<file path="src/rtl/modadd_serial_pkg.sv">
`default_nettype none
// ============================================================================
//  Module   : modadd_serial_pkg
//  Purpose  : Shared RSA datapath constants for the digit-serial modular adder.
//             Holds the default operand/digit widths and the 2-bit state
//             encodings used by the adder FSM.
//  Revision : 1.0  initial release
// ============================================================================
package modadd_serial_pkg;

    localparam int c_rsa_width = 64;
    localparam int c_rsa_digit = 16;

    localparam logic [1:0] c_ma_idle = 2'b00;
    localparam logic [1:0] c_ma_add  = 2'b01;
    localparam logic [1:0] c_ma_sub  = 2'b10;
    localparam logic [1:0] c_ma_done = 2'b11;

endpackage
`default_nettype wire

</file>
<file path="src/rtl/modadd_serial_digit_addsub.sv">
`default_nettype none
// ============================================================================
//  Module   : modadd_serial_digit_addsub
//  Purpose  : One DIGIT-wide adder/subtractor slice shared by both passes
//             of the serial modular adder.
//  Ports    : a, b  - digit operands
//             cin   - carry in (sub=0) or borrow in (sub=1)
//             sub   - 0: r = a + b + cin, 1: r = a - b - cin
//             r     - digit result
//             cout  - carry out (sub=0) or borrow out (sub=1)
//  Revision : 1.0  initial release
// ============================================================================
module modadd_serial_digit_addsub #(
    parameter int DIGIT = 16
) (
    input  logic [DIGIT-1:0] a,
    input  logic [DIGIT-1:0] b,
    input  logic             cin,
    input  logic             sub,
    output logic [DIGIT-1:0] r,
    output logic             cout
);

    logic [DIGIT:0] w_ext;

    // Evaluated one bit wider than the digit: for the subtract case the top
    // bit of the wrapped difference is set exactly when a - b - cin < 0.
    always_comb begin
        w_ext = {1'b0, a} + {1'b0, b} + {{DIGIT{1'b0}}, cin};
        if (sub) begin
            w_ext = {1'b0, a} - {1'b0, b} - {{DIGIT{1'b0}}, cin};
        end
    end

    assign r    = w_ext[DIGIT-1:0];
    assign cout = w_ext[DIGIT];

endmodule
`default_nettype wire

</file>
<file path="src/rtl/modadd_serial.sv">
`default_nettype none
// ============================================================================
//  Module   : modadd_serial
//  Purpose  : Digit-serial modular adder, o = (x + y) mod n for x, y < n.
//             K = WIDTH/DIGIT add cycles build S and carry C, then K
//             subtract cycles build D = S - n and borrow b. The result is
//             D when {C,S} >= n (C==1 or b==0), otherwise S.
//  Ports    : clk, rst     - clock, synchronous active-high reset
//             start        - request, accepted in IDLE or DONE only
//             x, y, n      - addends and modulus
//             busy         - high during ADD and SUB
//             done         - one-cycle pulse, o valid from this cycle
//             o            - result, held until the next completion
//  Revision : 1.0  initial release
// ============================================================================
module modadd_serial
    import modadd_serial_pkg::*;
#(
    parameter int WIDTH = c_rsa_width,
    parameter int DIGIT = c_rsa_digit
) (
    input  logic             clk,
    input  logic             rst,
    input  logic             start,
    input  logic [WIDTH-1:0] x,
    input  logic [WIDTH-1:0] y,
    input  logic [WIDTH-1:0] n,
    output logic             busy,
    output logic             done,
    output logic [WIDTH-1:0] o
);

    localparam int c_k  = WIDTH / DIGIT;
    localparam int c_cw = (c_k > 1) ? $clog2(c_k) : 1;
    localparam logic [c_cw-1:0] c_last = c_cw'(c_k - 1);

    logic [1:0]       r_state;
    logic [c_cw-1:0]  r_cnt;
    logic [WIDTH-1:0] r_x, r_y, r_n;
    logic [WIDTH-1:0] r_s, r_d, r_o;
    logic             r_c, r_b;
    logic             r_busy, r_done;

    logic [DIGIT-1:0] w_opa, w_opb, w_r;
    logic             w_cin, w_sub, w_cout;
    logic [WIDTH-1:0] w_s_shift, w_s_rot, w_d_shift;

    // The single slice is steered by state: x/y/carry in ADD, S/n/borrow in SUB.
    always_comb begin
        w_opa = r_x[DIGIT-1:0];
        w_opb = r_y[DIGIT-1:0];
        w_cin = r_c;
        w_sub = 1'b0;
        if (r_state == c_ma_sub) begin
            w_opa = r_s[DIGIT-1:0];
            w_opb = r_n[DIGIT-1:0];
            w_cin = r_b;
            w_sub = 1'b1;
        end
    end

    modadd_serial_digit_addsub #(
        .DIGIT (DIGIT)
    ) u_addsub (
        .a    (w_opa),
        .b    (w_opb),
        .cin  (w_cin),
        .sub  (w_sub),
        .r    (w_r),
        .cout (w_cout)
    );

    // New digits enter at the top so the word is LSB-aligned after K shifts.
    assign w_s_shift = WIDTH'({w_r, r_s} >> DIGIT);
    assign w_d_shift = WIDTH'({w_r, r_d} >> DIGIT);
    // S is rotated during SUB so it is intact again when the result is chosen.
    assign w_s_rot   = {r_s[DIGIT-1:0], r_s[WIDTH-1:DIGIT]};

    always_ff @(posedge clk) begin
        if (rst) begin
            r_state <= c_ma_idle;
            r_cnt   <= '0;
            r_x     <= '0;
            r_y     <= '0;
            r_n     <= '0;
            r_s     <= '0;
            r_d     <= '0;
            r_o     <= '0;
            r_c     <= 1'b0;
            r_b     <= 1'b0;
            r_busy  <= 1'b0;
            r_done  <= 1'b0;
        end else begin
            r_done <= 1'b0;
            case (r_state)
                c_ma_idle, c_ma_done: begin
                    if (start) begin
                        r_x     <= x;
                        r_y     <= y;
                        r_n     <= n;
                        r_c     <= 1'b0;
                        r_cnt   <= '0;
                        r_busy  <= 1'b1;
                        r_state <= c_ma_add;
                    end else begin
                        r_busy  <= 1'b0;
                        r_state <= c_ma_idle;
                    end
                end
                c_ma_add: begin
                    r_x <= r_x >> DIGIT;
                    r_y <= r_y >> DIGIT;
                    r_s <= w_s_shift;
                    r_c <= w_cout;
                    if (r_cnt == c_last) begin
                        r_cnt   <= '0;
                        r_b     <= 1'b0;
                        r_state <= c_ma_sub;
                    end else begin
                        r_cnt <= r_cnt + 1'b1;
                    end
                end
                c_ma_sub: begin
                    r_n <= r_n >> DIGIT;
                    r_s <= w_s_rot;
                    r_d <= w_d_shift;
                    r_b <= w_cout;
                    if (r_cnt == c_last) begin
                        r_cnt   <= '0;
                        r_busy  <= 1'b0;
                        r_done  <= 1'b1;
                        r_state <= c_ma_done;
                        // {C,S} >= n exactly when the sum carried out or the
                        // full-width subtraction did not borrow.
                        r_o     <= (r_c || !w_cout) ? w_d_shift : w_s_rot;
                    end else begin
                        r_cnt <= r_cnt + 1'b1;
                    end
                end
                default: begin
                    r_state <= c_ma_idle;
                end
            endcase
        end
    end

    assign busy = r_busy;
    assign done = r_done;
    assign o    = r_o;

endmodule
`default_nettype wire

</file>
<file path="config.mk">
export PLATFORM = ihp-sg13g2
export DESIGN_NAME = modadd_serial
export DESIGN_NICKNAME = d
export VERILOG_FILES = /design/src/rtl/modadd_serial_pkg.sv /design/src/rtl/modadd_serial_digit_addsub.sv /design/src/rtl/modadd_serial.sv
export SDC_FILE = /design/constraint.sdc
export NUM_CORES = 1
export LEC_CHECK = 0
export ABC_AREA = 1
export ABC_CLOCK_PERIOD_IN_PS = 4300
export BUFFER_PORTS_ARGS = -buffer_cell sg13g2_buf_1
export CAP_MARGIN = 20
export CELL_PAD_IN_SITES_DETAIL_PLACEMENT = 0
export CELL_PAD_IN_SITES_GLOBAL_PLACEMENT = 1
export CORE_MARGIN = 25
export CORE_UTILIZATION = 50
export DETAILED_ROUTE_END_ITERATION = 6
export PLACE_DENSITY_LB_ADDON = 0.3
export SYNTH_ARGS = -nofsm -noshare
export SYNTH_HDL_FRONTEND = slang
export SYNTH_SLANG_ARGS = --single-unit
</file>
<file path="constraint.sdc">
create_clock -name clk -period 4.3 [get_ports clk]
set_input_delay 0.86 -clock clk [delete_from_list [all_inputs] [get_ports clk]]
set_output_delay 0.86 -clock clk [all_outputs]
set_load 0.01 [all_outputs]
</file>
<file path="ihp-sg13g2_excerpts/config.mk">
# Some lines of ihp-sg13g2/config.mk
# The design's config.mk overrides what is set with ?=.
export DONT_USE_CELLS += \
sg13g2_lgcp_1 \
sg13g2_sighold \
sg13g2_slgcp_1 \
sg13g2_dfrbp_2
export IO_PLACER_V ?= Metal2
export IO_PLACER_H ?= Metal3
export MIN_ROUTING_LAYER    ?= Metal2
export MAX_ROUTING_LAYER    ?= Metal5
</file>
<file path="ihp-sg13g2_excerpts/tech.lef">
# Some lines of ihp-sg13g2/lef/sg13g2_tech.lef
LAYER Metal2
  TYPE ROUTING ;
  DIRECTION VERTICAL ;
  PITCH 0.48 ;
  WIDTH 0.20 ;
END Metal2
LAYER Metal3
  TYPE ROUTING ;
  DIRECTION HORIZONTAL ;
  PITCH 0.42 ;
  WIDTH 0.20 ;
END Metal3
LAYER Metal4
  TYPE ROUTING ;
  DIRECTION VERTICAL ;
  PITCH 0.48 ;
  WIDTH 0.20 ;
END Metal4
LAYER Metal5
  TYPE ROUTING ;
  DIRECTION HORIZONTAL ;
  PITCH 0.42 ;
  WIDTH 0.20 ;
END Metal5
# Some lines of ihp-sg13g2/lef/sg13g2_stdcell.lef
SITE CoreSite
  CLASS CORE ;
  SIZE 0.48 BY 3.78 ;
END CoreSite
</file>
<file path="ihp-sg13g2_excerpts/setRC.tcl">
# Some lines of ihp-sg13g2/setRC.tcl
# kohm/um and pF/um, for estimates until the routed wires are extracted.
set_layer_rc -layer Metal2 -resistance 2.53519E-03 -capacitance 1.69121E-04
set_layer_rc -layer Metal3 -resistance 1.54329E-03 -capacitance 1.82832E-04
set_layer_rc -layer Metal4 -resistance 6.31424E-04 -capacitance 1.66454E-04
set_layer_rc -layer Metal5 -resistance 6.84051E-04 -capacitance 8.57431E-05
set_wire_rc -signal -resistance 2.07259E-03 -capacitance 1.73072E-04
set_wire_rc -clock -resistance 2.48603E-03 -capacitance 1.44812E-04
</file>
<file path="ihp-sg13g2_excerpts/cells.lib">
/* An excerpt, not the whole library; the values are those that the flow read. Cells: for some kinds
   of gate, the type with the most instances after synthesis of the first run. Some cells of the
   worst setup path after synthesis of the first run are included. Some of that path's arcs have
   their delay table, in full. The other tables are samples, cut to their first index points. Other
   cells, attributes and tables are omitted. */
/* ihp-sg13g2/lib/sg13g2_stdcell_typ_1p20V_25C.lib */
library (sg13g2_stdcell_typ_1p20V_25C) {
  delay_model : table_lookup;
  capacitive_load_unit (1,pf);
  leakage_power_unit : "1pW";
  time_unit : "1ns";
  voltage_unit : "1V";
  nom_temperature : 25;
  nom_voltage : 1.2;
  operating_conditions (sg13g2_stdcell_typ_1p20V_25C) {
    process : 1;
    temperature : 25;
    voltage : 1.2;
  }
  lu_table_template (TIMING_DELAY_7x7ds1) {
    variable_1 : input_net_transition;
    variable_2 : total_output_net_capacitance;
  }
  power_lut_template (passive_POWER_7x1ds1) {
    variable_1 : input_transition_time;
  }
  cell (sg13g2_a21oi_1) {
    area : 9.072;
    cell_leakage_power : 114.477;
    pin (Y) {
      direction : "output";
      function : "!((A1*A2)+B1)";
      max_capacitance : 0.3;
    }
    pin (A1) {
      direction : "input";
      capacitance : 0.00301392;
    }
    pin (A2) {
      direction : "input";
      capacitance : 0.00304949;
    }
    pin (B1) {
      direction : "input";
      capacitance : 0.00287829;
    }
  }
  cell (sg13g2_buf_1) {
    area : 7.2576;
    cell_leakage_power : 110.317;
    pin (X) {
      direction : "output";
      function : "A";
      max_capacitance : 0.3;
    }
    pin (A) {
      direction : "input";
      capacitance : 0.00226339;
    }
  }
  cell (sg13g2_buf_8) {
    area : 23.5872;
    pin (X) {
      direction : "output";
      function : "A";
      max_capacitance : 2.4;
      timing () {
        related_pin : "A";
        timing_sense : positive_unate;
        timing_type : combinational;
        cell_fall (TIMING_DELAY_7x7ds1) {
          index_1 ("0.0186, 0.0966, 0.174, 0.3294, 0.6408, 1.263, 2.5074");
          index_2 ("0.001, 0.1872, 0.312, 0.5184, 0.864, 1.44, 2.4");
          values ( \
            "0.0630408, 0.128584, 0.164302, 0.222447, 0.319423, 0.480942, 0.749679", \
            "0.100198, 0.166951, 0.202729, 0.260967, 0.357986, 0.519298, 0.787991", \
            "0.124937, 0.193854, 0.229647, 0.287936, 0.384826, 0.546217, 0.814808", \
            "0.160674, 0.234479, 0.270332, 0.328381, 0.425315, 0.58644, 0.855168", \
            "0.209615, 0.292884, 0.329405, 0.386781, 0.483137, 0.643491, 0.912004", \
            "0.270826, 0.368124, 0.405768, 0.465241, 0.5607, 0.720198, 0.98756", \
            "0.347584, 0.465706, 0.509064, 0.569767, 0.666411, 0.82741, 1.09411" \
          );
        }
      }
    }
    pin (A) {
      direction : "input";
      capacitance : 0.00856578;
    }
  }
  cell (sg13g2_dfrbpq_1) {
    area : 48.9888;
    cell_leakage_power : 510.516;
    pin (Q) {
      direction : "output";
      function : "IQ";
      max_capacitance : 0.3;
    }
    pin (CLK) {
      direction : "input";
      capacitance : 0.00276968;
      internal_power () {
        rise_power (passive_POWER_7x1ds1) {
          index_1 ("0.0186, 0.0966");
          values ( \
            "0.0110468, 0.0106605" \
          );
        }
      }
    }
    pin (D) {
      direction : "input";
      capacitance : 0.00141962;
    }
    pin (RESET_B) {
      direction : "input";
      capacitance : 0.00508666;
    }
    ff (IQ,IQN) {
      clear : "RESET_B'";
      clocked_on : "CLK";
      next_state : "D";
    }
  }
  cell (sg13g2_nand2_2) {
    area : 10.8864;
    pin (Y) {
      direction : "output";
      function : "!(A*B)";
      max_capacitance : 0.6;
      timing () {
        related_pin : "B";
        timing_sense : negative_unate;
        timing_type : combinational;
        cell_rise (TIMING_DELAY_7x7ds1) {
          index_1 ("0.0186, 0.0966, 0.174, 0.3294, 0.6408, 1.263, 2.5074");
          index_2 ("0.001, 0.0468, 0.078, 0.1296, 0.216, 0.36, 0.6");
          values ( \
            "0.0246127, 0.0903247, 0.133784, 0.205462, 0.325464, 0.525477, 0.858124", \
            "0.0487727, 0.133504, 0.17829, 0.250165, 0.370137, 0.570481, 0.902809", \
            "0.0611994, 0.168046, 0.21761, 0.292105, 0.412426, 0.612261, 0.945095", \
            "0.0776601, 0.22231, 0.28416, 0.370306, 0.49817, 0.700453, 1.03333", \
            "0.0970966, 0.301209, 0.384331, 0.496352, 0.649772, 0.871069, 1.21215", \
            "0.117837, 0.402762, 0.52099, 0.672913, 0.87744, 1.15228, 1.53852", \
            "0.135257, 0.528177, 0.697817, 0.918504, 1.20165, 1.57283, 2.06489" \
          );
        }
      }
    }
    pin (A) {
      direction : "input";
      capacitance : 0.00559162;
    }
    pin (B) {
      direction : "input";
      capacitance : 0.00571313;
    }
  }
  cell (sg13g2_nor2b_1) {
    area : 9.072;
    cell_leakage_power : 130.258;
    pin (Y) {
      direction : "output";
      function : "!(A+!B_N)";
      max_capacitance : 0.3;
    }
    pin (A) {
      direction : "input";
      capacitance : 0.00292348;
    }
    pin (B_N) {
      direction : "input";
      capacitance : 0.00226593;
    }
  }
  cell (sg13g2_o21ai_1) {
    area : 9.072;
    cell_leakage_power : 126.64;
    pin (Y) {
      direction : "output";
      function : "!((A1+A2)*B1)";
      max_capacitance : 0.3;
      timing () {
        related_pin : "A2";
        timing_sense : negative_unate;
        timing_type : combinational;
        cell_rise (TIMING_DELAY_7x7ds1) {
          index_1 ("0.0186, 0.0966, 0.174, 0.3294, 0.6408, 1.263, 2.5074");
          index_2 ("0.001, 0.0234, 0.039, 0.0648, 0.108, 0.18, 0.3");
          values ( \
            "0.0584838, 0.216364, 0.323736, 0.501108, 0.797254, 1.29094, 2.11355", \
            "0.0878974, 0.251992, 0.359716, 0.537206, 0.834034, 1.32767, 2.1505", \
            "0.108542, 0.286795, 0.394957, 0.572486, 0.869307, 1.3633, 2.186", \
            "0.138326, 0.351492, 0.466028, 0.646014, 0.942668, 1.43697, 2.25916", \
            "0.182284, 0.454787, 0.590403, 0.787454, 1.09313, 1.58775, 2.4096", \
            "0.246029, 0.602823, 0.773941, 1.01491, 1.36082, 1.8818, 2.7062", \
            "0.341258, 0.812032, 1.03885, 1.34698, 1.78162, 2.39048, 3.28783" \
          );
        }
      }
    }
    pin (A1) {
      direction : "input";
      capacitance : 0.00337155;
    }
    pin (A2) {
      direction : "input";
      capacitance : 0.0033406;
    }
    pin (B1) {
      direction : "input";
      capacitance : 0.00320963;
    }
  }
}
</file>
# == Yosys cells after proc, flatten, opt, wreduce, memory -nomap -nowiden ==
# Cells that the tools add are included.
# word_totals
ff_bits,392
in_bits,195
wordCells,67
# op_classes
n_addsub,5
eq_ne,7
n_mux,27
n_bitwise,1
reduce_logical,15
# op_table
operator,n
64-bit case mux with 2 select lines,4
64-bit 2-to-1 mux,4
16-bit 2-to-1 mux,2
16-bit by 16-bit adder with 17-bit output,1
17-bit by 1-bit adder with 17-bit output,1
17-bit 2-to-1 mux,1
16-bit by 16-bit subtractor with 17-bit output,1
17-bit by 1-bit subtractor with 17-bit output,1
2-bit AND reduction,6
2-bit 2-to-1 mux,4
1-bit 2-to-1 mux,7
2-bit equality test (second input constant),3
1-bit case mux with 2 select lines,3
2-bit case mux with 3 select lines,1
2-bit nonzero test,3
2-bit OR reduction,3
2-bit inequality test (second input constant),2
2-bit case mux with 2 select lines,1
2-bit by 1-bit adder with 2-bit output (second input constant),1
2-bit by 1-bit equality test with 1-bit output (second input constant),1
2-bit zero test,1
2-bit by 1-bit inequality test with 1-bit output (second input constant),1
1-bit zero test,1
1-bit logical OR,1
1-bit inverter,1

# == Depth between registers and ports, before layout ==
# Gate-level depths: netlist of the first run.
# depth
depth_word,8
depth_mapped,36

# == Modules after synthesis ==
# A second synthesis of the first run with hierarchy kept.
# unflattened
cells_unflattened,2704
area_unflattened_um2,39177.9
# modules_own_cells
mod,instances,cells_per_inst,area_each_um2,seq_area_each_um2
modadd_serial,1,2445,36801.1,18419.8
modadd_serial_digit_addsub,1,259,2376.8,0.0

# == Worst setup path after synthesis of the first run ==
# Ideal clock, no wire load.
# synth_path
path_type,reg-to-reg
startpoint,register r_state[1]
endpoint,register r_o[42] (netlist: o[42])
setup_time_ns,0.128
arrival_ns,2.482
t_required_ns,4.172
path_slack_ns,1.690
stages_incl_launch_ff,33
n_path_buf,9
synth_period_minus_slack_ns,2.610
cell_sequence,dfrbpq_1 buf_8 nand2_2 buf_8 buf_16 buf_8 buf_4 o21ai_1 xor2_1 nand2_2 nand2_2 nand2_2 nand2_2 nand2_2 nand3_1 nand3_1 nand3_1 nand3_1 nand2_2 nand3_1 nand2_2 nand3_1 buf_4 nand2_2 nand2_2 nand2_2 buf_8 nand2_2 buf_16 buf_16 nand2b_2 nand3_1 a21oi_2
# synth_via
elab_chain_len,8
word_cells_on_any_way,14
cone_classes,4 x add/sub; 1 x eq/ne; 6 x mux; 3 x reduce/logical
# synth_lines
item,line_no,text
start: declaration,modadd_serial.sv:37,logic [1:0] r_state;
start signal: assignment,modadd_serial.sv:81,r_state <= c_ma_idle;
start signal: assignment,modadd_serial.sv:104,r_state <= c_ma_add;
start signal: assignment,modadd_serial.sv:107,r_state <= c_ma_idle;
2-bit equality test (*),"modadd_serial.sv:54, modadd_serial.sv:95",
16-bit 2-to-1 mux,modadd_serial.sv:54,if (r_state == c_ma_sub) begin
16-bit by 16-bit adder with 17-bit output or 16-bit by 16-bit subtractor with 17-bit output (tied branches),"modadd_serial_digit_addsub.sv:29, modadd_serial_digit_addsub.sv:31",
17-bit by 1-bit adder with 17-bit output or 17-bit by 1-bit subtractor with 17-bit output (tied branches),"modadd_serial_digit_addsub.sv:29, modadd_serial_digit_addsub.sv:31",
17-bit 2-to-1 mux,modadd_serial_digit_addsub.sv:30,if (sub) begin
1-bit zero test,modadd_serial.sv:135,r_o <= (r_c || !w_cout) ? w_d_shift : w_s_rot;
1-bit logical OR,modadd_serial.sv:135,
64-bit 2-to-1 mux,modadd_serial.sv:135,
end signal: assignment,modadd_serial.sv:135,
end: declaration,modadd_serial.sv:40,"logic [WIDTH-1:0] r_s, r_d, r_o;"
# Every way passes the cells marked *; elsewhere a longest branch is shown, timed or not.
# A chain may end at the register's enable or synchronous reset.

# == Worst setup path after layout of the first run ==
# layout_path
startpoint,register r_state[0]
endpoint,register r_o[4] (netlist: o[4])
# Same word-level chain as after synthesis.

# == Cells and area after synthesis of the first run, for the excerpt's cell types ==
# synth_cell_usage
cell,n,area_um2
a21oi_1,466,4227.6
dfrbpq_1,376,18419.8
o21ai_1,257,2331.5
nor2b_1,175,1587.6
buf_1,167,1212.0
nand2_2,69,751.2
buf_8,5,117.9
other types (23),810,7172.3
total,2325,35819.8

# == Slew, load and delay along the worst setup path after synthesis of the first run ==
# Ideal clock, no wire load.
# synth_path_start
path_type,reg-to-reg
launch_clk_at_ns,0.0000
# synth_path_arcs
cell,pins,edge_in_out,input_transition_ns,load_pF,arc_delay_ns
dfrbpq_1,CLK->Q,rise->rise,0.0000,0.0087,0.1698
buf_8,A->X,rise->rise,0.0467,0.0241,0.0786
nand2_2,B->Y,rise->fall,0.0268,0.0084,0.0524
buf_8,A->X,fall->fall,0.0400,0.0338,0.0848
buf_16,A->X,fall->fall,0.0288,0.0350,0.0740
buf_8,A->X,fall->fall,0.0229,0.0302,0.0754
buf_4,A->X,fall->fall,0.0270,0.0307,0.0871
o21ai_1,A2->Y,fall->rise,0.0382,0.0111,0.1378
xor2_1,A->X,rise->rise,0.1457,0.0089,0.1711
nand2_2,B->Y,rise->fall,0.1094,0.0083,0.0781
nand2_2,A->Y,fall->rise,0.0464,0.0092,0.0405
nand2_2,A->Y,rise->fall,0.0374,0.0106,0.0549
(+9 left out),n/a,n/a,n/a,n/a,n/a
nand3_1,A->Y,rise->fall,0.0376,0.0036,0.0659
buf_4,A->X,fall->fall,0.0626,0.0172,0.0948
nand2_2,A->Y,fall->rise,0.0296,0.0057,0.0302
nand2_2,A->Y,rise->fall,0.0317,0.0055,0.0414
nand2_2,B->Y,fall->rise,0.0365,0.0087,0.0420
buf_8,A->X,rise->rise,0.0343,0.0304,0.0750
nand2_2,A->Y,rise->fall,0.0292,0.0168,0.0662
buf_16,A->X,fall->fall,0.0629,0.1122,0.1042
buf_16,A->X,fall->fall,0.0379,0.0552,0.0820
nand2b_2,B->Y,fall->rise,0.0268,0.0029,0.0251
nand3_1,A->Y,rise->fall,0.0253,0.0059,0.0759
a21oi_2,A1->Y,fall->rise,0.0804,0.0014,0.0635
# synth_path_end
arrival_ns,2.4820
t_required_ns,4.1717
path_slack_ns,1.6898

==> flow_summary.html, run 1 <==
<table>
<tr><th>Metric</th><th>Value</th></tr>
<tr><th colspan="2">Run status</th></tr>
<tr><td>Outcome</td><td>completed</td></tr>
<tr><th colspan="2">Worst setup path</th></tr>
<tr><td>Slowest stage cell on the critical path</td><td>sg13g2_dfrbpq_1</td></tr>
<tr><td>Cell type with the highest occurrence count on the critical path</td><td>sg13g2_nand2_2</td></tr>
<tr><td>Worst Path Class, Setup</td><td>reg -&gt; reg</td></tr>
<tr><td>Maximum fanout encountered on the critical timing path</td><td>8</td></tr>
<tr><td>FF-to-FF setup slack</td><td>0.61 ns</td></tr>
<tr><td>CP Capture Type</td><td>register</td></tr>
<tr><td>Data arrival time of the critical path</td><td>3.91 ns</td></tr>
<tr><td>Critical register-to-register path startpoint</td><td>r_state[0]$_SDFFE_PP0P_</td></tr>
<tr><td>Required time of the worst setup path</td><td>4.51 ns</td></tr>
<tr><td>Category of the worst setup path launch point</td><td>register</td></tr>
<tr><td>Worst reg2reg endpoint</td><td>o[4]$_SDFFE_PP0P_</td></tr>
<tr><td>Depth of the worst register-to-register path</td><td>36</td></tr>
<tr><td>Stage delay of the slowest cell on the critical path</td><td>0.23 ns</td></tr>
<tr><th colspan="2">Routing</th></tr>
<tr><td>Remaining design rule violation count</td><td>0</td></tr>
<tr><td>TritonRoute pass-1 iters</td><td>4</td></tr>
<tr><td>Wire length on Metal3</td><td>34830 um</td></tr>
<tr><td>Detail-routed net length per standard cell</td><td>between 20 and 30 um</td></tr>
<tr><td>Vias per cell</td><td>5.685</td></tr>
<tr><td>DRT iter0 DRCs</td><td>999</td></tr>
<tr><td>Routed WL</td><td>~81000 um</td></tr>
<tr><td>Vias</td><td>17580</td></tr>
<tr><td>Number of antenna-violating nets in the routed design</td><td>0</td></tr>
<tr><td>Post-route Metal2 wirelength</td><td>43470 um</td></tr>
<tr><td>Metal4 wirelength from detailed routing</td><td>3141 um</td></tr>
<tr><th colspan="2">Worst hold path</th></tr>
<tr><td>Worst hold stages</td><td>2</td></tr>
<tr><td>Startpoint of the most critical hold path</td><td>o[35]$_SDFFE_PP0P_</td></tr>
<tr><td>End point of the worst hold path</td><td>o[35]$_SDFFE_PP0P_</td></tr>
<tr><td>Worst min path class</td><td>reg -&gt; reg</td></tr>
<tr><th colspan="2">Flow run</th></tr>
<tr><td>Number of maximum-capacitance violations</td><td>0</td></tr>
<tr><th colspan="2">Placed design</th></tr>
<tr><td>Placer Congestion</td><td>roughly 0.55</td></tr>
<tr><td>Number of input and output port buffers inserted</td><td>260</td></tr>
<tr><td>Standard cell area after detailed placement</td><td>40550 sq um</td></tr>
<tr><td>Placed wire-length estimate</td><td>about 67000 um</td></tr>
<tr><td>Worst setup slack after placement</td><td>0.6566 ns</td></tr>
<tr><th colspan="2">Clock network</th></tr>
<tr><td>Count of cells resized by post-cts repair</td><td>0</td></tr>
<tr><td>Register clock-pin slew on the reported worst setup and hold paths</td><td>0.03 ns</td></tr>
<tr><td>Clock Tree Buf Depth</td><td>3</td></tr>
<tr><td>Clock sink total</td><td>between 300 and 400</td></tr>
<tr><td>Buffer type at the clock tree root</td><td>sg13g2_buf_8</td></tr>
<tr><td>Post-CTS Setup Bufs</td><td>0</td></tr>
<tr><td>Clock latency on the worst-skew pair</td><td>0.34 ns</td></tr>
<tr><td>Hold buffer count at cts</td><td>0</td></tr>
<tr><td>CTS tree</td><td>done</td></tr>
<tr><td>TritonCTS Buffers</td><td>56</td></tr>
<tr><td>H-tree depth</td><td>3</td></tr>
<tr><th colspan="2">Final layout</th></tr>
<tr><td>Final Util</td><td>0.6080</td></tr>
<tr><td>Commonest cells after routing, fill and taps aside</td><td>527 x sg13g2_buf_1, 466 x sg13g2_a21oi_1, 376 x sg13g2_dfrbpq_1, 376 x sg13g2_tiehi, 257 x sg13g2_o21ai_1</td></tr>
<tr><td>Number of fill cells</td><td>3831</td></tr>
<tr><td>Most common cell after layout, fill and taps aside</td><td>sg13g2_buf_1</td></tr>
<tr><td>Fraction of final layout cells with drive strength greater than 1</td><td>0.06596</td></tr>
<tr><td>Final design area excluding fillers</td><td>42940 sq um</td></tr>
<tr><td>Antenna Cells</td><td>0</td></tr>
<tr><td>Fin nets</td><td>3289</td></tr>
<tr><td>Layout Area Growth over Synthesis</td><td>19.87%</td></tr>
<tr><th colspan="2">Synth</th></tr>
<tr><td>Gate count of the mapped netlist</td><td>2325</td></tr>
<tr><td>Syn Std Cell Area</td><td>35820 sq um</td></tr>
<tr><td>Part of the Yosys area used for sequential elements</td><td>0.5142</td></tr>
<tr><td>Average footprint of a synthesized cell</td><td>15.41 sq um</td></tr>
<tr><td>Share of the synthesized area in the top cell type</td><td>0.5142</td></tr>
<tr><td>Flip-flop and latch count after synthesis</td><td>376</td></tr>
<tr><td>Most area-hungry cell type in the Yosys netlist</td><td>sg13g2_dfrbpq_1</td></tr>
<tr><td>Count of cell types in the netlist</td><td>30</td></tr>
<tr><td>Synth area leaders</td><td>sg13g2_dfrbpq_1 51%, sg13g2_a21oi_1 12%, sg13g2_o21ai_1 6.5%</td></tr>
<tr><td>Number of warnings printed during yosys synthesis</td><td>1</td></tr>
<tr><th colspan="2">Floorplanning</th></tr>
<tr><td># IOs</td><td>261</td></tr>
<tr><td>Chip Width</td><td>between 300 and 400 um</td></tr>
<tr><td>Height of the chip</td><td>317.7 um</td></tr>
<tr><td>Row count</td><td>70</td></tr>
<tr><td>Number of well-tap cells placed</td><td>0</td></tr>
<tr><td>Starting density of the core</td><td>0.5073</td></tr>
<tr><td>DIE AREA</td><td>100900 sq um</td></tr>
<tr><td>Core box area</td><td>~71000 sq um</td></tr>
<tr><th colspan="2">Timing</th></tr>
<tr><td>Actual transition at the worst max-transition pin</td><td>approximately 0.40 ns</td></tr>
<tr><td>Number of hold violations in the final report</td><td>0</td></tr>
<tr><td>Final total negative setup slack</td><td>0 ns</td></tr>
<tr><td>Worst clock skew</td><td>around 0.009 ns</td></tr>
<tr><td>Highest Clock Rate</td><td>roughly 270 MHz</td></tr>
<tr><td>Max Transition Viols Final</td><td>0</td></tr>
<tr><td>Final WS setup</td><td>0.6064 ns</td></tr>
<tr><td>Final period utilization</td><td>0.8590</td></tr>
<tr><td>Max-fanout violation count</td><td>0</td></tr>
<tr><td>Slew HR</td><td>0.8386</td></tr>
<tr><td>Final setup violation count</td><td>0</td></tr>
<tr><td>Unrepaired setup endpoints after global routing</td><td>no</td></tr>
<tr><td>Final Critical Period</td><td>3.694 ns</td></tr>
<tr><td>Worst hold margin</td><td>0.3054 ns</td></tr>
<tr><th colspan="2">Power and ir drop</th></tr>
<tr><td>Pwr/cell area</td><td>between 150 and 200 nW/um^2</td></tr>
<tr><td>Static leakage</td><td>1.929 uW</td></tr>
<tr><td>Peak ir drop on the vdd network</td><td>between 4 and 5 mV</td></tr>
<tr><th colspan="2">GRT</th></tr>
<tr><td>Total Routing Usage GR</td><td>0.1028</td></tr>
<tr><td>Via count of the first global-routing pass</td><td>17800</td></tr>
<tr><td>GR Overflow Total</td><td>0</td></tr>
<tr><td>Wire length of the first global-routing pass</td><td>122900 um</td></tr>
<tr><td>Maximum number of pins on one net before global-route repair</td><td>9</td></tr>
<tr><td>Antenna violations before repair</td><td>0</td></tr>
</table>
==> layer usage <==
metal	part of all wire	vias to the layer above	GRT usage
Metal5	0.000025	-	0
Metal4	0.039	2	0.004783
Metal3	0.43	394	0.1587
Metal1	-	9328	-
Metal2	0.53	7860	0.2581
==> power breakdown <==
part,internal [uW],switching (uW),total (uW)
logic,264,467,731
registers,4960,80.2,5040
clock network,1770,1010,2770
total,6990,1550,8540
==> layout make-up <==
class                   instances  area, sq um  share of cell area
repair buffers                528         3834             0.08929
inverters                     151        832.8             0.01940
clock buffers                  57         2390             0.05565
flip-flops and latches        376        18420              0.4290
multi-input cells            1605        14730              0.3431
tie cells                     376         2729             0.06355
==> flip-flops by register name (all words and copies together) (netlist names) <==
signal and count:
busy 1, r_y 64, r_x 64, r_n 64
r_c 1, r_cnt 2, r_s 64, r_b 1
o 64, r_state 2, done 1, r_d 48
==> worst max-delay path by stage <==
stage                                        from                 end  cells after the start
final                     r_state[0]$_SDFFE_PP0P_   o[4]$_SDFFE_PP0P_                     36
after CTS                 r_state[0]$_SDFFE_PP0P_   o[4]$_SDFFE_PP0P_                     36
after global placement    r_state[0]$_SDFFE_PP0P_   o[5]$_SDFFE_PP0P_                     36
after floorplan           r_state[1]$_SDFFE_PP0P_  o[42]$_SDFFE_PP0P_                     32
after detailed placement  r_state[0]$_SDFFE_PP0P_   o[4]$_SDFFE_PP0P_                     36
after global routing      r_state[0]$_SDFFE_PP0P_   o[4]$_SDFFE_PP0P_                     36
==> per-stage QoR <==
step | cells | total power, uW
5_1_grt | 3093 | 8795
2_1_floorplan | 2700 | 5577
3_5_place_dp | 3036 | 5796
6_report | 3093 | 8545
4_1_cts | 3093 | 8557
3_3_place_gp | 3036 | 5777
==> critical path, delay by kind of cell, from the launching register on <==
family	cells	cell delay [ns]
buffers and inverters	10	1.30
AOI/OAI and AO/OA	2	0.14
and+or+nand+nor	24	1.89
DFF	1	0.23
==> cell usage after synthesis, drive strengths merged <==
cell / number
a21oi: 526
nor2b: 175
inv: 151
xnor2: 5
dfrbpq: 376
nand3b: 9
nand2: 234
a21o: 2
xor2: 3
nand2b: 47
tiehi: 1
o21ai: 257
nor3: 3
and2: 7
and3: 1
nand3: 161
nor2: 125
buf: 192
nand4: 1
a22oi: 49
==> cells by family (layout without fill, tap and decap cells) <==
logic type	Yosys count	after routing	synth area share
buf+inv	343	736	0.07431
simple gates	763	763	0.1850
compound gates	834	834	0.2230
xor+xnor	8	8	0.003242
other cells	1	376	0.0002026
flops	376	376	0.5142
Note: power is estimated with default switching activity, not from simulation.
==> run 2, diff against run 1 <==
- BUFFER_PORTS_ARGS: -buffer_cell sg13g2_buf_1 -> not set
- CORE_UTILIZATION: 50 -> 54
- DONT_BUFFER_PORTS: not set -> 1
==> flow_summary.html, run 2 (synthesis gave the netlist of run 1 again) <==
<table>
<tr><th>Metric</th><th>Value</th></tr>
<tr><th colspan="2">Clock network</th></tr>
<tr><td>Buffer type at the clock tree root</td><td>sg13g2_buf_8</td></tr>
<tr><td>Count of cells resized by post-cts repair</td><td>0</td></tr>
<tr><td>Clock sink total</td><td>approximately 380</td></tr>
<tr><td>TritonCTS Buffers</td><td>56</td></tr>
<tr><td>Post-CTS Setup Bufs</td><td>0</td></tr>
<tr><td>CTS tree</td><td>done</td></tr>
<tr><td>Register clock-pin slew on the reported worst setup and hold paths</td><td>0.03 ns</td></tr>
<tr><td>H-tree depth</td><td>3</td></tr>
<tr><td>Clock latency on the worst-skew pair</td><td>0.35 ns</td></tr>
<tr><td>Hold buffer count at cts</td><td>0</td></tr>
<tr><td>Clock Tree Buf Depth</td><td>3</td></tr>
<tr><th colspan="2">Final layout</th></tr>
<tr><td>Number of fill cells</td><td>3354</td></tr>
<tr><td>Most common cell after layout, fill and taps aside</td><td>sg13g2_a21oi_1</td></tr>
<tr><td>Fin nets</td><td>3008</td></tr>
<tr><td>Commonest cells after routing, fill and taps aside</td><td>466 x sg13g2_a21oi_1, 376 x sg13g2_dfrbpq_1, 376 x sg13g2_tiehi</td></tr>
<tr><td>Final design area excluding fillers</td><td>40910 sq um</td></tr>
<tr><td>Fraction of final layout cells with drive strength greater than 1</td><td>0.07290</td></tr>
<tr><td>Area taken by multi-input logic gates</td><td>about 15000 sq um</td></tr>
<tr><td>Footprint of the flip-flops and latches</td><td>about 18000 sq um</td></tr>
<tr><td>Layout Area Growth over Synthesis</td><td>14.19%</td></tr>
<tr><td>Antenna Cells</td><td>0</td></tr>
<tr><th colspan="2">Worst setup path</th></tr>
<tr><td>Worst Path Class, Setup</td><td>reg -&gt; reg</td></tr>
<tr><td>Category of the worst setup path launch point</td><td>register</td></tr>
<tr><td>Slowest stage cell on the critical path</td><td>sg13g2_buf_1</td></tr>
<tr><td>CP Capture Type</td><td>register</td></tr>
<tr><td>Required time of the worst setup path</td><td>between 4 and 5 ns</td></tr>
<tr><td>Data arrival time of the critical path</td><td>3.86 ns</td></tr>
<tr><td>Maximum fanout encountered on the critical timing path</td><td>8</td></tr>
<tr><td>Cell type with the highest occurrence count on the critical path</td><td>sg13g2_nand2_2</td></tr>
<tr><td>Stage delay of the slowest cell on the critical path</td><td>0.27 ns</td></tr>
<tr><th colspan="2">Floorplanning</th></tr>
<tr><td>Core box area</td><td>65040 sq um</td></tr>
<tr><td>DIE AREA</td><td>94590 sq um</td></tr>
<tr><td>Height of the chip</td><td>307.6 um</td></tr>
<tr><td># IOs</td><td>roughly 260</td></tr>
<tr><td>Chip Width</td><td>between 300 and 400 um</td></tr>
<tr><td>Starting density of the core</td><td>0.5508</td></tr>
<tr><td>Row count</td><td>67</td></tr>
<tr><td>Number of well-tap cells placed</td><td>0</td></tr>
<tr><th colspan="2">Timing</th></tr>
<tr><td>Final Critical Period</td><td>3.643 ns</td></tr>
<tr><td>Actual transition at the worst max-transition pin</td><td>0.4373 ns</td></tr>
<tr><td>Worst clock skew</td><td>0.01708 ns</td></tr>
<tr><td>Final setup violation count</td><td>0</td></tr>
<tr><td>Final period utilization</td><td>0.8472</td></tr>
<tr><td>Max Transition Viols Final</td><td>0</td></tr>
<tr><td>Max-fanout violation count</td><td>0</td></tr>
<tr><td>Number of hold violations in the final report</td><td>0</td></tr>
<tr><td>Unrepaired setup endpoints after global routing</td><td>no</td></tr>
<tr><td>Slew HR</td><td>0.8256</td></tr>
<tr><td>Worst hold margin</td><td>0.3069 ns</td></tr>
<tr><td>Highest Clock Rate</td><td>274.5 MHz</td></tr>
<tr><td>Final total negative setup slack</td><td>0 ns</td></tr>
<tr><th colspan="2">GRT</th></tr>
<tr><td>Maximum number of pins on one net before global-route repair</td><td>150</td></tr>
<tr><td>GR Overflow Total</td><td>0</td></tr>
<tr><td>Total Routing Usage GR</td><td>0.1075</td></tr>
<tr><td>Via count of the first global-routing pass</td><td>about 17000</td></tr>
<tr><td>Antenna violations before repair</td><td>0</td></tr>
<tr><td>Wire length of the first global-routing pass</td><td>117800 um</td></tr>
<tr><th colspan="2">Routing</th></tr>
<tr><td>TritonRoute pass-1 iters</td><td>4</td></tr>
<tr><td>Routed WL</td><td>78440 um</td></tr>
<tr><td>Detail-routed net length per standard cell</td><td>27.90 um</td></tr>
<tr><td>Vias</td><td>about 17000</td></tr>
<tr><td>Number of antenna-violating nets in the routed design</td><td>0</td></tr>
<tr><td>Uppermost signal routing layer after detailed routing</td><td>Metal5</td></tr>
<tr><td>DRT iter0 DRCs</td><td>1001</td></tr>
<tr><td>Wire length on Metal3</td><td>34570 um</td></tr>
<tr><td>Remaining design rule violation count</td><td>0</td></tr>
<tr><td>Post-route Metal2 wirelength</td><td>41130 um</td></tr>
<tr><td>Metal4 wirelength from detailed routing</td><td>2722 um</td></tr>
<tr><td>Vias per cell</td><td>5.951</td></tr>
<tr><th colspan="2">Worst hold path</th></tr>
<tr><td>Worst min path class</td><td>reg -&gt; reg</td></tr>
<tr><th colspan="2">Power and ir drop</th></tr>
<tr><td>Peak ir drop on the vdd network</td><td>4.242 mV</td></tr>
<tr><td>Pwr/cell area</td><td>roughly 210 nW/um^2</td></tr>
<tr><td>Static leakage</td><td>1.719 uW</td></tr>
<tr><th colspan="2">Placed design</th></tr>
<tr><td>Placed wire-length estimate</td><td>roughly 64000 um</td></tr>
<tr><td>Number of input and output port buffers inserted</td><td>0</td></tr>
<tr><td>Standard cell area after detailed placement</td><td>38520 sq um</td></tr>
<tr><td>Placer Congestion</td><td>0.5447</td></tr>
<tr><th colspan="2">Flow run</th></tr>
<tr><td>Number of maximum-capacitance violations</td><td>0</td></tr>
<tr><th colspan="2">Run status</th></tr>
<tr><td>Outcome</td><td>completed</td></tr>
</table>
-- run 2: cell count changes in the layout (fill, tap and decap cells not counted) --
cell,change
sg13g2_buf_1,-282
sg13g2_buf_4,+1
-- run 2: layer usage --
metal,track usage,up-vias
Metal1,-,8742
Metal4,0.001450,2
Metal5,0,-
Metal2,0.2665,7681
Metal3,0.1715,308
-- run 2: path summary, 6_finish.rpt --
kind / from / endpoint / slack (ns) / cells past startpoint
hold / removal: r_d[30]$_SDFFE_PP0P_ / r_d[30]$_SDFFE_PP0P_ / 0.31 / 2
setup / recovery: r_state[0]$_SDFFE_PP0P_ / o[6]$_SDFFE_PP0P_ / 0.66 / 35
setup reg to reg: r_state[0]$_SDFFE_PP0P_ / o[6]$_SDFFE_PP0P_ / 0.66 / 35
hold reg to reg: r_d[30]$_SDFFE_PP0P_ / r_d[30]$_SDFFE_PP0P_ / 0.31 / 2
-- run 2: worst max-delay path: cells and delay by family (launching register included) --
kind            cells  cell delay [ns]
simple gates       23             1.77
buf+inv            10             1.33
flops               1             0.22
compound gates      2             0.18
-- run 2: cell type report --
| cell class | instances | area share |
|---|---|---|
| inverters | 151 | 0.02036 |
| flip-flops and latches | 376 | 0.4503 |
| repair buffers | 247 | 0.04405 |
| tie cells | 376 | 0.06671 |
| clock buffers | 57 | 0.05842 |
| multi-input cells | 1605 | 0.3602 |
-- run 2: per-stage QoR --
stage / instances / worst slack (ns) / power [uW] / util
after global placement: 2755 / 0.8427 / 5710 / 0.5922
after CTS: 2812 / 0.6931 / 8471 / 0.6290
after floorplan: 2700 / 1.690 / 5577 / -
after global routing: 2812 / 0.2471 / 8705 / 0.6290
after detailed placement: 2755 / 0.6979 / 5729 / 0.5922
final: 2812 / 0.6572 / 8456 / 0.6290
-- run 2: where the power goes --
| part | total (uW) | internal (uW) | switching [uW] |
|---|---|---|---|
| Sequential | 5040 | 4960 | 79.2 |
| Combinational | 668 | 235 | 432 |
| Clock | 2750 | 1770 | 980 |
==> run 3, diff against run 2 <==
- ABC_CLOCK_PERIOD_IN_PS: 4300 -> 3150
- CORE_UTILIZATION: 54 -> 45
- clock period: 4.3 -> 3.15 ns (I/O delays scaled with it)
==> flow_summary.html, run 3 (synthesis gave the netlist of run 1 again) <==
<table>
<tr><th>Metric</th><th>Value</th></tr>
<tr><th colspan="2">Clock network</th></tr>
<tr><td>Register clock-pin slew on the reported worst setup and hold paths</td><td>0.02 ns</td></tr>
<tr><td>TritonCTS Buffers</td><td>56</td></tr>
<tr><td>H-tree depth</td><td>3</td></tr>
<tr><td>Buffer type at the clock tree root</td><td>sg13g2_buf_16</td></tr>
<tr><td>Clock sink total</td><td>376</td></tr>
<tr><td>Clock latency on the worst-skew pair</td><td>0.28 ns</td></tr>
<tr><td>CTS tree</td><td>done</td></tr>
<tr><td>Clock Tree Buf Depth</td><td>3</td></tr>
<tr><td>Hold buffer count at cts</td><td>0</td></tr>
<tr><th colspan="2">Routing</th></tr>
<tr><td>Detail-routed net length per standard cell</td><td>about 29 um</td></tr>
<tr><td>Number of antenna-violating nets in the routed design</td><td>0</td></tr>
<tr><td>Routed WL</td><td>just over 80000 um</td></tr>
<tr><td>DRT iter0 DRCs</td><td>866</td></tr>
<tr><td>TritonRoute pass-1 iters</td><td>5</td></tr>
<tr><td>Remaining design rule violation count</td><td>0</td></tr>
<tr><td>Vias per cell</td><td>5.863</td></tr>
<tr><td>Vias</td><td>16700</td></tr>
<tr><th colspan="2">Final layout</th></tr>
<tr><td>Fraction of final layout cells with drive strength greater than 1</td><td>0.09024</td></tr>
<tr><td>Final Util</td><td>0.5294</td></tr>
<tr><td>Layout Area Growth over Synthesis</td><td>16.27%</td></tr>
<tr><td>Commonest cells after routing, fill and taps aside</td><td>461 x sg13g2_a21oi_1, 376 x sg13g2_tiehi, 375 x sg13g2_dfrbpq_1</td></tr>
<tr><td>Most common cell after layout, fill and taps aside</td><td>sg13g2_a21oi_1</td></tr>
<tr><td>Fin nets</td><td>3044</td></tr>
<tr><td>Final design area excluding fillers</td><td>41650 sq um</td></tr>
<tr><td>Antenna Cells</td><td>0</td></tr>
<tr><th colspan="2">Worst setup path</th></tr>
<tr><td>Data arrival time of the critical path</td><td>slightly above 3 ns</td></tr>
<tr><td>Worst Path Class, Setup</td><td>reg -&gt; reg</td></tr>
<tr><td>Stage delay of the slowest cell on the critical path</td><td>approximately 0.20 ns</td></tr>
<tr><td>Required time of the worst setup path</td><td>3.30 ns</td></tr>
<tr><td>Category of the worst setup path launch point</td><td>register</td></tr>
<tr><td>Cell type with the highest occurrence count on the critical path</td><td>sg13g2_nand2_2</td></tr>
<tr><td>Slowest stage cell on the critical path</td><td>sg13g2_dfrbpq_2</td></tr>
<tr><td>Maximum fanout encountered on the critical timing path</td><td>6</td></tr>
<tr><td>CP Capture Type</td><td>register</td></tr>
<tr><th colspan="2">Placed design</th></tr>
<tr><td>Placed wire-length estimate</td><td>around 66000 um</td></tr>
<tr><td>Worst setup slack after placement</td><td>around 0.11 ns</td></tr>
<tr><td>Placer Congestion</td><td>0.5388</td></tr>
<tr><td>Number of input and output port buffers inserted</td><td>0</td></tr>
<tr><td>Standard cell area after detailed placement</td><td>38700 sq um</td></tr>
<tr><th colspan="2">Timing</th></tr>
<tr><td>Highest Clock Rate</td><td>337.7 MHz</td></tr>
<tr><td>Final setup violation count</td><td>0</td></tr>
<tr><td>Slew HR</td><td>0.8063</td></tr>
<tr><td>Max Transition Viols Final</td><td>0</td></tr>
<tr><td>Final period utilization</td><td>0.9400</td></tr>
<tr><td>Actual transition at the worst max-transition pin</td><td>0.4856 ns</td></tr>
<tr><td>Final Critical Period</td><td>2.961 ns</td></tr>
<tr><td>Max-fanout violation count</td><td>0</td></tr>
<tr><td>Number of hold violations in the final report</td><td>0</td></tr>
<tr><td>Final WS setup</td><td>0.1890 ns</td></tr>
<tr><td>Worst clock skew</td><td>around 0.0067 ns</td></tr>
<tr><th colspan="2">Floorplanning</th></tr>
<tr><td>Starting density of the core</td><td>0.4553</td></tr>
<tr><td>Height of the chip</td><td>332.1 um</td></tr>
<tr><td>Row count</td><td>74</td></tr>
<tr><td>Core box area</td><td>between 70000 and 80000 sq um</td></tr>
<tr><td>Number of well-tap cells placed</td><td>0</td></tr>
<tr><td>DIE AREA</td><td>110300 sq um</td></tr>
<tr><td># IOs</td><td>261</td></tr>
<tr><td>Chip Width</td><td>about 330 um</td></tr>
<tr><th colspan="2">GRT</th></tr>
<tr><td>Wire length of the first global-routing pass</td><td>approximately 120000 um</td></tr>
<tr><td>Total Routing Usage GR</td><td>0.09375</td></tr>
<tr><td>GR Overflow Total</td><td>0</td></tr>
<tr><td>Maximum number of pins on one net before global-route repair</td><td>150</td></tr>
<tr><td>Via count of the first global-routing pass</td><td>17060</td></tr>
<tr><td>Antenna violations before repair</td><td>0</td></tr>
<tr><th colspan="2">Power and ir drop</th></tr>
<tr><td>Pwr/cell area</td><td>284.7 nW/um^2</td></tr>
<tr><td>Sequential share of power</td><td>0.580</td></tr>
<tr><td>Power share of the combinational group</td><td>0.079</td></tr>
<tr><td>Clk pwr share</td><td>0.341</td></tr>
<tr><td>Static leakage</td><td>2.521 uW</td></tr>
<tr><td>Internal</td><td>9744 uW</td></tr>
<tr><td>Total design power</td><td>11860 uW</td></tr>
<tr><td>Peak ir drop on the vdd network</td><td>between 8 and 9 mV</td></tr>
<tr><td>Net switching component of the power</td><td>2112 uW</td></tr>
<tr><td>Switching share of power</td><td>0.1781</td></tr>
<tr><th colspan="2">Run status</th></tr>
<tr><td>Outcome</td><td>completed</td></tr>
<tr><th colspan="2">Worst hold path</th></tr>
<tr><td>Worst min path class</td><td>reg -&gt; reg</td></tr>
<tr><th colspan="2">Flow run</th></tr>
<tr><td>Number of maximum-capacitance violations</td><td>0</td></tr>
</table>
run 3: path summary, 6_finish.rpt:
| check | start | to | slack (ns) | depth (start not counted) |
|---|---|---|---|---|
| setup / recovery | r_state[0]$_SDFFE_PP0P_ | o[38]$_SDFFE_PP0P_ | 0.19 | 33 |
| hold / removal | r_d[31]$_SDFFE_PP0P_ | r_d[31]$_SDFFE_PP0P_ | 0.30 | 2 |
| setup reg to reg | r_state[0]$_SDFFE_PP0P_ | o[38]$_SDFFE_PP0P_ | 0.19 | 33 |
| hold reg to reg | r_d[31]$_SDFFE_PP0P_ | r_d[31]$_SDFFE_PP0P_ | 0.30 | 2 |
run 3: timing repair:
action	4_1_cts	5_1_grt
setup buffers	0	22
resized for setup	0	47
endpoints found under the setup margin	0	64
run 3: power by group through the flow:
stage               registers (uW)  logic (uW)  clock network [uW]
finish                        6880         937                4040
global route                  6900        1060                4260
CTS                           6880         905                4090
detailed placement            6930         899                   0
global placement              6930         888                   0
floorplan                     6880         734                   0
run 3: routing by layer:
metal,up-vias,GRT usage,wire length (um)
Metal1,8820,-,-
Metal2,7632,0.2282,42890
Metal3,247,0.1537,36690
Metal4,0,0.0001905,1883
Metal5,-,0,0
run 3: per-stage QoR:
step	TNS, ns	hold slack (ns)	instances
2_1_floorplan	0	0.2801	2700
3_5_place_dp	0	0.2995	2769
5_1_grt	-1.404	0.3226	2848
4_1_cts	0	0.3064	2826
6_report	0	0.3022	2848
3_3_place_gp	0	0.2914	2769
run 3: layout make-up:
| class | instances | area, sq um |
|---|---|---|
| multi-input combinational | 1605 | 14800 |
| timing repair buffer | 283 | 2277 |
| fill | 4474 | 37030 |
| tie | 376 | 2729 |
| inverter | 151 | 834.6 |
| sequential | 376 | 18420 |
| clock buffer | 57 | 2586 |
run 3: critical path: cells and delay by family (launching register included):
kind,cells,cell delay (ns)
AO/OA/AOI/OAI,2,0.30
flip-flops,1,0.20
AND/OR/NAND/NOR,25,1.86
buffers and inverters,6,0.50
